--- config.mk ---
export PLATFORM = ihp-sg13g2
export DESIGN_NAME = victim_cache_assoc
export DESIGN_NICKNAME = d
export VERILOG_FILES = /design/src/rtl/vc_pkg.sv /design/src/rtl/vc_match_sel.sv /design/src/rtl/victim_cache_assoc.sv
export SDC_FILE = /design/constraint.sdc
export NUM_CORES = 2
export LEC_CHECK = 0
export ABC_AREA = 1
export BUFFER_PORTS_ARGS = -buffer_cell sg13g2_buf_2
export CORE_MARGIN = 18
export CORE_UTILIZATION = 50
export CTS_BUF_LIST = sg13g2_buf_4 sg13g2_buf_8
export CTS_CLUSTER_DIAMETER = 60
export DETAILED_ROUTE_END_ITERATION = 8
export HOLD_SLACK_MARGIN = 0.05
export PLACE_DENSITY_LB_ADDON = 0.08
export SYNTH_ARGS = -nofsm -noshare
export SYNTH_HDL_FRONTEND = slang
export SYNTH_HIERARCHICAL = 1
export SYNTH_SLANG_ARGS = --single-unit
--- constraint.sdc ---
create_clock -name clk -period 4 [get_ports clk]
set_clock_uncertainty 0.05 [all_clocks]
set_input_delay 0.6 -clock clk [delete_from_list [all_inputs] [get_ports clk]]
set_output_delay 0.6 -clock clk [all_outputs]
set_load 0.005 [all_outputs]
--- src/rtl/vc_pkg.sv ---
// vc_pkg: shared types, states and default widths for the victim cache.
package vc_pkg;
  localparam int VC_ENTRIES_DEF = 4;
  localparam int LINE_W = 128;
  localparam int LINE_AW = 28;
  typedef struct packed {
    logic valid;
    logic dirty;
    logic [LINE_AW-1:0] line_addr;
    logic [LINE_W-1:0] data;
  } vc_entry_s;
  typedef enum logic [2:0] {IDLE, WB_WAIT, FLUSH_SCAN, FLUSH_WB, FLUSH_DONE} vc_state_e;
endpackage

--- src/rtl/vc_match_sel.sv ---
// vc_match_sel: lowest-index address match and lowest-index free slot finder.
module vc_match_sel import vc_pkg::*; #(
  parameter int N = VC_ENTRIES_DEF,
  parameter int AW = LINE_AW,
  localparam int IW = $clog2(N)
) (
  input  logic [N-1:0]         valid_i,
  input  logic [N-1:0][AW-1:0] addr_i,
  input  logic [AW-1:0]        key_i,
  output logic                 hit_o,
  output logic [IW-1:0]        hit_idx_o,
  output logic                 free_found_o,
  output logic [IW-1:0]        free_idx_o
);
  always_comb begin
    hit_o = 1'b0;
    hit_idx_o = '0;
    free_found_o = 1'b0;
    free_idx_o = '0;
    for (int i = N - 1; i >= 0; i--) begin
      if (valid_i[i] && addr_i[i] == key_i) begin
        hit_o = 1'b1;
        hit_idx_o = IW'(i);
      end
      if (!valid_i[i]) begin
        free_found_o = 1'b1;
        free_idx_o = IW'(i);
      end
    end
  end
endmodule

--- src/rtl/victim_cache_assoc.sv ---
// victim_cache_assoc: fully-associative victim cache with FIFO replacement,
// extract-on-hit and a valid/ready writeback path for dirty lines.
module victim_cache_assoc import vc_pkg::*; #(
  parameter int VC_ENTRIES = VC_ENTRIES_DEF,
  parameter int LINE_WIDTH = LINE_W,
  parameter int LINE_ADDR_WIDTH = LINE_AW,
  localparam int IW = $clog2(VC_ENTRIES),
  localparam int OW = IW + 1
) (
  input  logic                       clk,
  input  logic                       rst,
  input  logic                       lookup_req_i,
  input  logic [LINE_ADDR_WIDTH-1:0] lookup_addr_i,
  output logic                       lookup_valid_o,
  output logic                       lookup_hit_o,
  output logic                       lookup_dirty_o,
  output logic [LINE_WIDTH-1:0]      lookup_data_o,
  input  logic                       extract_i,
  input  logic                       insert_valid_i,
  output logic                       insert_ready_o,
  input  logic [LINE_ADDR_WIDTH-1:0] insert_addr_i,
  input  logic [LINE_WIDTH-1:0]      insert_data_i,
  input  logic                       insert_dirty_i,
  output logic                       wb_valid_o,
  input  logic                       wb_ready_i,
  output logic [LINE_ADDR_WIDTH-1:0] wb_addr_o,
  output logic [LINE_WIDTH-1:0]      wb_data_o,
  input  logic                       flush_i,
  output logic                       flush_done_o,
  output logic [OW-1:0]              occupancy_o
);
  localparam logic [IW-1:0] LAST = IW'(VC_ENTRIES - 1);
  vc_state_e state_q, state_d;
  logic [VC_ENTRIES-1:0] valid_q, valid_d, dirty_q, dirty_d;
  logic [VC_ENTRIES-1:0][LINE_ADDR_WIDTH-1:0] addr_q, addr_d;
  logic [VC_ENTRIES-1:0][LINE_WIDTH-1:0] data_q, data_d;
  logic [IW-1:0] ptr_q, ptr_d, idx_q, idx_d, lk_idx_q, lk_idx, ins_hit_idx, ins_free_idx, tgt;
  logic wb_valid_q, wb_valid_d, lk_valid_q, lk_hit_q, lk_dirty_q, lk_hit, ins_hit, ins_free, ext, ins;
  logic [LINE_ADDR_WIDTH-1:0] wb_addr_q, wb_addr_d;
  logic [LINE_WIDTH-1:0] wb_data_q, wb_data_d, lk_data_q;
  logic lk_free_unused;
  logic [IW-1:0] lk_fidx_unused;
  logic [OW-1:0] occ;
  logic [VC_ENTRIES-1:0] valid_x;
  vc_match_sel #(.N(VC_ENTRIES), .AW(LINE_ADDR_WIDTH)) u_lk_sel (
    .valid_i(valid_q), .addr_i(addr_q), .key_i(lookup_addr_i),
    .hit_o(lk_hit), .hit_idx_o(lk_idx),
    .free_found_o(lk_free_unused), .free_idx_o(lk_fidx_unused)
  );
  // The insert search sees the extract of the same cycle already applied.
  assign ext = extract_i & lk_valid_q & lk_hit_q;
  always_comb begin
    valid_x = valid_q;
    if (ext) valid_x[lk_idx_q] = 1'b0;
  end
  vc_match_sel #(.N(VC_ENTRIES), .AW(LINE_ADDR_WIDTH)) u_ins_sel (
    .valid_i(valid_x), .addr_i(addr_q), .key_i(insert_addr_i),
    .hit_o(ins_hit), .hit_idx_o(ins_hit_idx),
    .free_found_o(ins_free), .free_idx_o(ins_free_idx)
  );
  assign insert_ready_o = (state_q == IDLE) & ~wb_valid_q & ~flush_i;
  assign ins = insert_valid_i & insert_ready_o;
  assign tgt = ins_hit ? ins_hit_idx : ins_free ? ins_free_idx : ptr_q;
  always_comb begin
    occ = '0;
    for (int i = 0; i < VC_ENTRIES; i++) occ = occ + OW'(valid_q[i]);
  end
  always_comb begin
    state_d = state_q;
    valid_d = valid_x;
    dirty_d = dirty_q;
    addr_d = addr_q;
    data_d = data_q;
    ptr_d = ptr_q;
    idx_d = idx_q;
    wb_valid_d = wb_valid_q;
    wb_addr_d = wb_addr_q;
    wb_data_d = wb_data_q;
    if (ext) dirty_d[lk_idx_q] = 1'b0;
    case (state_q)
      IDLE: begin
        if (flush_i) begin
          state_d = FLUSH_SCAN;
          idx_d = '0;
        end else if (ins) begin
          if (!ins_hit && !ins_free) begin
            ptr_d = ptr_q + 1'b1;
            if (dirty_d[ptr_q]) begin
              wb_valid_d = 1'b1;
              wb_addr_d = addr_q[ptr_q];
              wb_data_d = data_q[ptr_q];
              state_d = WB_WAIT;
            end
          end
          dirty_d[tgt] = (ins_hit & dirty_d[tgt]) | insert_dirty_i;
          valid_d[tgt] = 1'b1;
          addr_d[tgt] = insert_addr_i;
          data_d[tgt] = insert_data_i;
        end
      end
      WB_WAIT: begin
        if (wb_ready_i) begin
          wb_valid_d = 1'b0;
          state_d = IDLE;
        end
      end
      FLUSH_SCAN: begin
        if (valid_d[idx_q] && dirty_d[idx_q]) begin
          wb_valid_d = 1'b1;
          wb_addr_d = addr_q[idx_q];
          wb_data_d = data_q[idx_q];
          dirty_d[idx_q] = 1'b0;
          state_d = FLUSH_WB;
        end else if (idx_q == LAST) begin
          valid_d = '0;
          dirty_d = '0;
          ptr_d = '0;
          state_d = FLUSH_DONE;
        end else idx_d = idx_q + 1'b1;
      end
      FLUSH_WB: begin
        if (wb_ready_i) begin
          wb_valid_d = 1'b0;
          if (idx_q == LAST) begin
            valid_d = '0;
            dirty_d = '0;
            ptr_d = '0;
            state_d = FLUSH_DONE;
          end else begin
            idx_d = idx_q + 1'b1;
            state_d = FLUSH_SCAN;
          end
        end
      end
      default: state_d = IDLE;
    endcase
  end
  always_ff @(posedge clk) begin
    if (rst) begin
      state_q <= IDLE;
      valid_q <= '0;
      dirty_q <= '0;
      addr_q <= '0;
      data_q <= '0;
      ptr_q <= '0;
      idx_q <= '0;
      wb_valid_q <= 1'b0;
      wb_addr_q <= '0;
      wb_data_q <= '0;
      lk_valid_q <= 1'b0;
      lk_hit_q <= 1'b0;
      lk_idx_q <= '0;
      lk_dirty_q <= 1'b0;
      lk_data_q <= '0;
    end else begin
      state_q <= state_d;
      valid_q <= valid_d;
      dirty_q <= dirty_d;
      addr_q <= addr_d;
      data_q <= data_d;
      ptr_q <= ptr_d;
      idx_q <= idx_d;
      wb_valid_q <= wb_valid_d;
      wb_addr_q <= wb_addr_d;
      wb_data_q <= wb_data_d;
      lk_valid_q <= lookup_req_i;
      lk_hit_q <= lookup_req_i & lk_hit;
      lk_idx_q <= lk_idx;
      lk_dirty_q <= lookup_req_i & lk_hit & dirty_q[lk_idx];
      lk_data_q <= (lookup_req_i & lk_hit) ? data_q[lk_idx] : '0;
    end
  end
  assign lookup_valid_o = lk_valid_q;
  assign lookup_hit_o = lk_hit_q;
  assign lookup_dirty_o = lk_dirty_q;
  assign lookup_data_o = lk_data_q;
  assign wb_valid_o = wb_valid_q;
  assign wb_addr_o = wb_addr_q;
  assign wb_data_o = wb_data_q;
  assign flush_done_o = state_q == FLUSH_DONE;
  assign occupancy_o = occ;
endmodule

-- Word-level counts from Yosys, hierarchy flattened
Cells that the tools add are included.
- register bits after elaboration: 929
- input port bits: 192
- output and inout bits: 293
- $add $sub $neg: 5
- magnitude comparators: 8
- equality and inequality tests: 27
- mux-type cells: 114
- bitwise operators: 18
- reductions and logical operators: 27
- operator list (cell ; number):
    2-to-1 mux 128 bit ; 9
    binary-select mux 128 bit (select 2 bit) ; 3
    bitwise mux 512 bit ; 1
    demux 128 bit (select 2 bit) ; 1
    one-hot mux 128 bit (2 select lines) ; 1
    equality test 28 bit ; 8
    2-to-1 mux 28 bit ; 8
    binary-select mux 28 bit (select 2 bit) ; 2
    bitwise mux 112 bit ; 1
    demux 28 bit (select 2 bit) ; 1
    one-hot mux 28 bit (2 select lines) ; 1
    2-to-1 mux 2 bit ; 24
    2-to-1 mux 4 bit ; 12
    2-to-1 mux 3 bit ; 9
    2-to-1 mux 1 bit ; 26
    one-hot mux 4 bit (3 select lines) ; 2
    AND reduction 6 bit ; 3
    less-than comparator 2 x 3 -> 1 bit, second input constant ; 5
    != test 2 bit, second input constant ; 7
    logical AND 1 bit ; 13
    bitwise AND 4 bit ; 3
    one-hot mux 2 bit (3 select lines) ; 2
    one-hot mux 3 bit (4 select lines) ; 1
    binary-select mux 1 bit (select 2 bit) ; 5
    28 further kinds ; 51

-- Longest topological paths before layout
- depth after elaboration: 21
- depth in mapped cells: 26
- mapped depth without buffers: 24

-- By module
Netlist, hierarchy kept.
- modules (own cells, without submodules) (module ; instances ; cells an instance ; area an instance (sq um) ; sequential area each (sq um)):
    victim_cache_assoc ; 1 ; 5051 ; 82694.0 ; 45510.6
    vc_match_sel ; 2 ; 435 ; 3760.8 ; 0.0

-- Worst setup path before layout
OpenSTA, ideal clock, no wires.
- path type: input -> register
- start point: input port extract_i
- end point: register data_q[323] (netlist name)
- arrival: 2.265 ns
- data required time: 3.826 ns
- setup slack: 1.561 ns
- cell stages on the path: 22
- cells stage by stage: nand3_1 > buf_2 > nor3_2 > nor2_1 > inv_1 > a21oi_1 > nand2_1 > nor2_1 > nand2b_1 > nor2_2 > a21oi_2 > nand2_2 > inv_1 > o21ai_1 > inv_1 > nor2_1 > nand2_1 > buf_1 > buf_2 > buf_2 > buf_2 > a21oi_1
- RTL lines (item ; line ; text):
    from (decl) ; victim_cache_assoc.sv:18 ; input logic extract_i,
    bitwise AND 1 bit * (2 in a row) ; victim_cache_assoc.sv:51 ; assign ext = extract_i & lk_valid_q & lk_hit_q;
    2-to-1 mux 4 bit * ; victim_cache_assoc.sv:54 ; if (ext) valid_x[lk_idx_q] = 1'b0;
    via valid_x[2] ; victim_cache_assoc.sv:44 ; logic [VC_ENTRIES-1:0] valid_x;
    logical AND 1 bit * ; vc_match_sel.sv:21 ; if (valid_i[i] && addr_i[i] == key_i) begin
    2-to-1 mux 1 bit * (3 in a row) ; vc_match_sel.sv:21 ;
    via ins_hit ; victim_cache_assoc.sv:38 ; logic wb_valid_q, wb_valid_d, lk_valid_q, lk_hit_q, lk_dirty_q, lk_hit, ins_hit, ins_free, ext, ins;
    2-to-1 mux 2 bit * ; victim_cache_assoc.sv:63 ; assign tgt = ins_hit ? ins_hit_idx : ins_free ? ins_free_idx : ptr_q;
    less-than comparator 2 x 3 -> 1 bit (implied by the code) / greater-or-equal comparator 2 x 1 -> 1 bit (equally long branches) ; victim_cache_assoc.sv:98 ; data_d[tgt] = insert_data_i;
    logical AND 1 bit (implied by the code) ; victim_cache_assoc.sv:98 ;
    2-to-1 mux 128 bit (implied by the code) ; victim_cache_assoc.sv:98 ;
    demux 128 bit (select 2 bit) * ; victim_cache_assoc.sv:98 ;
    bitwise mux 512 bit * ; victim_cache_assoc.sv:98 ;
    to (signal assigned) ; victim_cache_assoc.sv:160 ; data_q <= data_d;
    to (decl) ; victim_cache_assoc.sv:36 ; logic [VC_ENTRIES-1:0][LINE_WIDTH-1:0] data_q, data_d;
Mark *: on every way through the listed nets, which the timed path passes. The rest lies on a longest branch.
A chain may end at the register's enable or synchronous reset.

-- Worst setup path after layout
- start point: register lk_valid_q (netlist: lookup_valid_o)
- end point: register data_q[319] (netlist name)
- RTL lines (item ; line ; text):
    from (decl) ; victim_cache_assoc.sv:38 ;
    from (signal assigned) ; victim_cache_assoc.sv:166 ; lk_valid_q <= lookup_req_i;
    bitwise AND 1 bit * (2 in a row) ; victim_cache_assoc.sv:51 ;
    2-to-1 mux 4 bit * ; victim_cache_assoc.sv:54 ;
    via valid_x[1] ; victim_cache_assoc.sv:44 ;
    logical AND 1 bit * ; vc_match_sel.sv:21 ;
    2-to-1 mux 1 bit * (2 in a row) ; vc_match_sel.sv:21 ;
    via ins_hit ; victim_cache_assoc.sv:38 ;
    2-to-1 mux 2 bit * ; victim_cache_assoc.sv:63 ;
    less-than comparator 2 x 3 -> 1 bit (implied by the code) / greater-or-equal comparator 2 x 1 -> 1 bit (equally long branches) ; victim_cache_assoc.sv:98 ;
    logical AND 1 bit (implied by the code) ; victim_cache_assoc.sv:98 ;
    2-to-1 mux 128 bit (implied by the code) ; victim_cache_assoc.sv:98 ;
    demux 128 bit (select 2 bit) * ; victim_cache_assoc.sv:98 ;
    bitwise mux 512 bit * ; victim_cache_assoc.sv:98 ;
Marks and branches as above.

==> impl_metrics.ini <==
[worst_setup_path]
worstPathRequired_ps = 4300
worstPathCellList = nand3_1, nor2_2, nor2_1, o21ai_1, nand2b_1, nor3_2, nand2_1, nor2_1, nor2_2, nand2_2, a21oi_1, nand2_1, o21ai_1, inv_1, nor2_1, nand2_1, buf_4, buf_4, buf_2, buf_1, o21ai_1, a21oi_1
regToRegSetupSlack_ps = 940
end_kind = flop
max_stage_delay_ps = 420
cp-start-kind = flop
cpMaxStageDelayCell = nand3_1
critPathKind = flop to flop
worstPathArrival_ps = 3360
cp_num_buf_inv = 5
critPathTopFamily = simple AND/OR/NAND/NOR gates
crit_fanout = 8

[timing]
fmaxAchievable_mhz = 326.5
setup_violations = 0
period_share_pct = 76.57
hold_viol_final = 0
min_period_ps = 3063
drv_fanout = 1
timing.final.max_slew_violations = 0
grt_setup_unrepaired = no
tightestPinTransition_ps = 835.1
final.setup.tns_ps = 0
slew_headroom_pct = 66.69

[cts]
root_buffer = buf_8
post_cts_resized = 0
cts_max_level = 5
clkSinkCount = 929
holdBufCountCts = 0
tritoncts = built
cts_setup_buffers = 0
cts_buffers = 181
clock_tree.buffer_depth = 4
cts.clk_slew.worst_paths_ps = 30
worstSkewPairLatency_ps = 470

[floorplan]
taps = 0
coreArea_sq_mm = 0.1796
fp.dieW_um = 460.7
std_cell_rows = 112
dieArea_sq_mm = 0.2122
die_h_um = 460.7
initial_core_util_pct = 50.20
ioPinCount = 485

[final_layout]
final_cell_mix = a21oi_1 (1064), o21ai_1 (960), dfrbpq_1 (929), tiehi (929), inv_1 (788)
syn_to_final_growth_pct = 18.12
drive_gt1_share_pct = 16.51
final_common_cell = a21oi_1
stdcell_count = 7815
antenna_cells = 0
nets = 7953

[placed_design]
hpwlAfterDp_um = 182800
routabilityCongestion = 0.5369
port_buffers = 484
placed_cells = 7578

[synthesis]
ys_warn_count = 5
avgSynthCellArea_sq_um = 15.24
syn-cell-area_sq_mm = 0.09018
synthCells = 5916

[detailed_routing]
wl_per_cell_um = 29.31
remaining_drc_errors = 0
dr.pass1.iters = 5
wl_metal2_um = 112000
route.metal4.wl_um = 10520
vias = 45810
antenna_left = 0
avgViaCountPerCell = 5.862
routed_wl_um = 229000
wl_metal3_um = 106300
highest_layer = Metal5
drt-initial-drc-count = 2899

[power]
p_leak_nw = 5027
sw_frac_of_total_pct = 25.71
internal_power_mw = 18.81
p_sw_mw = 6.509
ir_drop_mv = 7.981
clkPwrFrac_pct = 24.8
seqPwrFrac_pct = 54.9
power_density_mw_per_mm2 = 237.7
comb_power_share_pct = 20.3

[hold_path]
hold_class = flop to flop

[global_routing]
grt_pass1_wl_um = 336800
grt_max_degree = 17
grt_use_total_pct = 13.59
grt_overflow = 0
grt_pass1_vias = 44960
antenna_found_initial = 5

[job]
drv_cap = 0

[run_status]
run_status = finished with violations
violations = fanout limit
worst reg2reg max path, stage delays in order (launching register included):
cell,delay (ps)
dfrbpq_1,190
nand3_1,420
nor2_2,220
nor2_1,160
o21ai_1,70
nand2b_1,110
nor3_2,40
nand2_1,50
nor2_1,50
nor2_2,60
nand2_2,70
a21oi_1,70
nand2_1,60
o21ai_1,80
inv_1,80
nor2_1,110
nand2_1,280
buf_4,210
buf_4,130
buf_2,90
buf_1,140
o21ai_1,150
a21oi_1,60
area by class of cell:
type / count / area, sq um
clock buffer: 195 / 4600
clock inverter: 42 / 288.5
fill: 9989 / 73110
inverter: 814 / 4541
multi-input combinational: 3702 / 34890
sequential: 929 / 45510
tie: 929 / 6742
timing repair buffer: 1204 / 9957
metrics by stage:
stage / setup slack, ps / area, sq um / power [mW] / utilization [%] / hold WS (ps)
after floorplan: 1561 / 96920 / 17.98 / - / 227.5
after global placement: 633.2 / 101600 / 19.05 / 56.57 / 238.3
after detailed placement: 549.2 / 101600 / 19.11 / 56.58 / 241.4
after CTS: 989.9 / 106500 / 25.30 / 59.30 / 216.1
after global routing: 606.7 / 106500 / 26.29 / 59.30 / 211.5
final: 937.2 / 106500 / 25.32 / 59.30 / 248.5
power by group through the flow:
stage	registers, mW	clock network (mW)	logic, mW
2_1_floorplan	13.9	0	4.09
3_3_place_gp	14.0	0	5.03
3_5_place_dp	14.0	0	5.07
4_1_cts	13.9	6.30	5.09
5_1_grt	14.0	6.69	5.64
6_report	13.9	6.28	5.13
sequential cells by signal, summed over array words and instances, names as in the netlist, 2 cells and up:
| name | count |
|---|---|
| addr_q | 112 |
| valid_q | 4 |
| wb_addr_o | 28 |
| ptr_q | 2 |
| idx_q | 2 |
| lookup_data_o | 128 |
| wb_data_o | 128 |
| state_q | 3 |
| lk_idx_q | 2 |
| dirty_q | 4 |
| data_q | 512 |
path summary, 6_finish.rpt:
check / to / startpoint / cells after the start
hold / removal: wb_data_o[28] / wb_data_o[28] / 2
hold reg to reg: wb_data_o[28] / wb_data_o[28] / 2
setup reg to reg: data_q[319] / lookup_valid_o / 22
setup / recovery: data_q[319] / lookup_valid_o / 22
metal layers:
| metal | vias up | track usage (%) |
|---|---|---|
| Metal1 | 23320 | - |
| Metal2 | 21020 | 32.05 |
| Metal3 | 1453 | 22.97 |
| Metal4 | 25 | 0.1543 |
| Metal5 | - | 0 |
(Power assumes the default switching activity.)
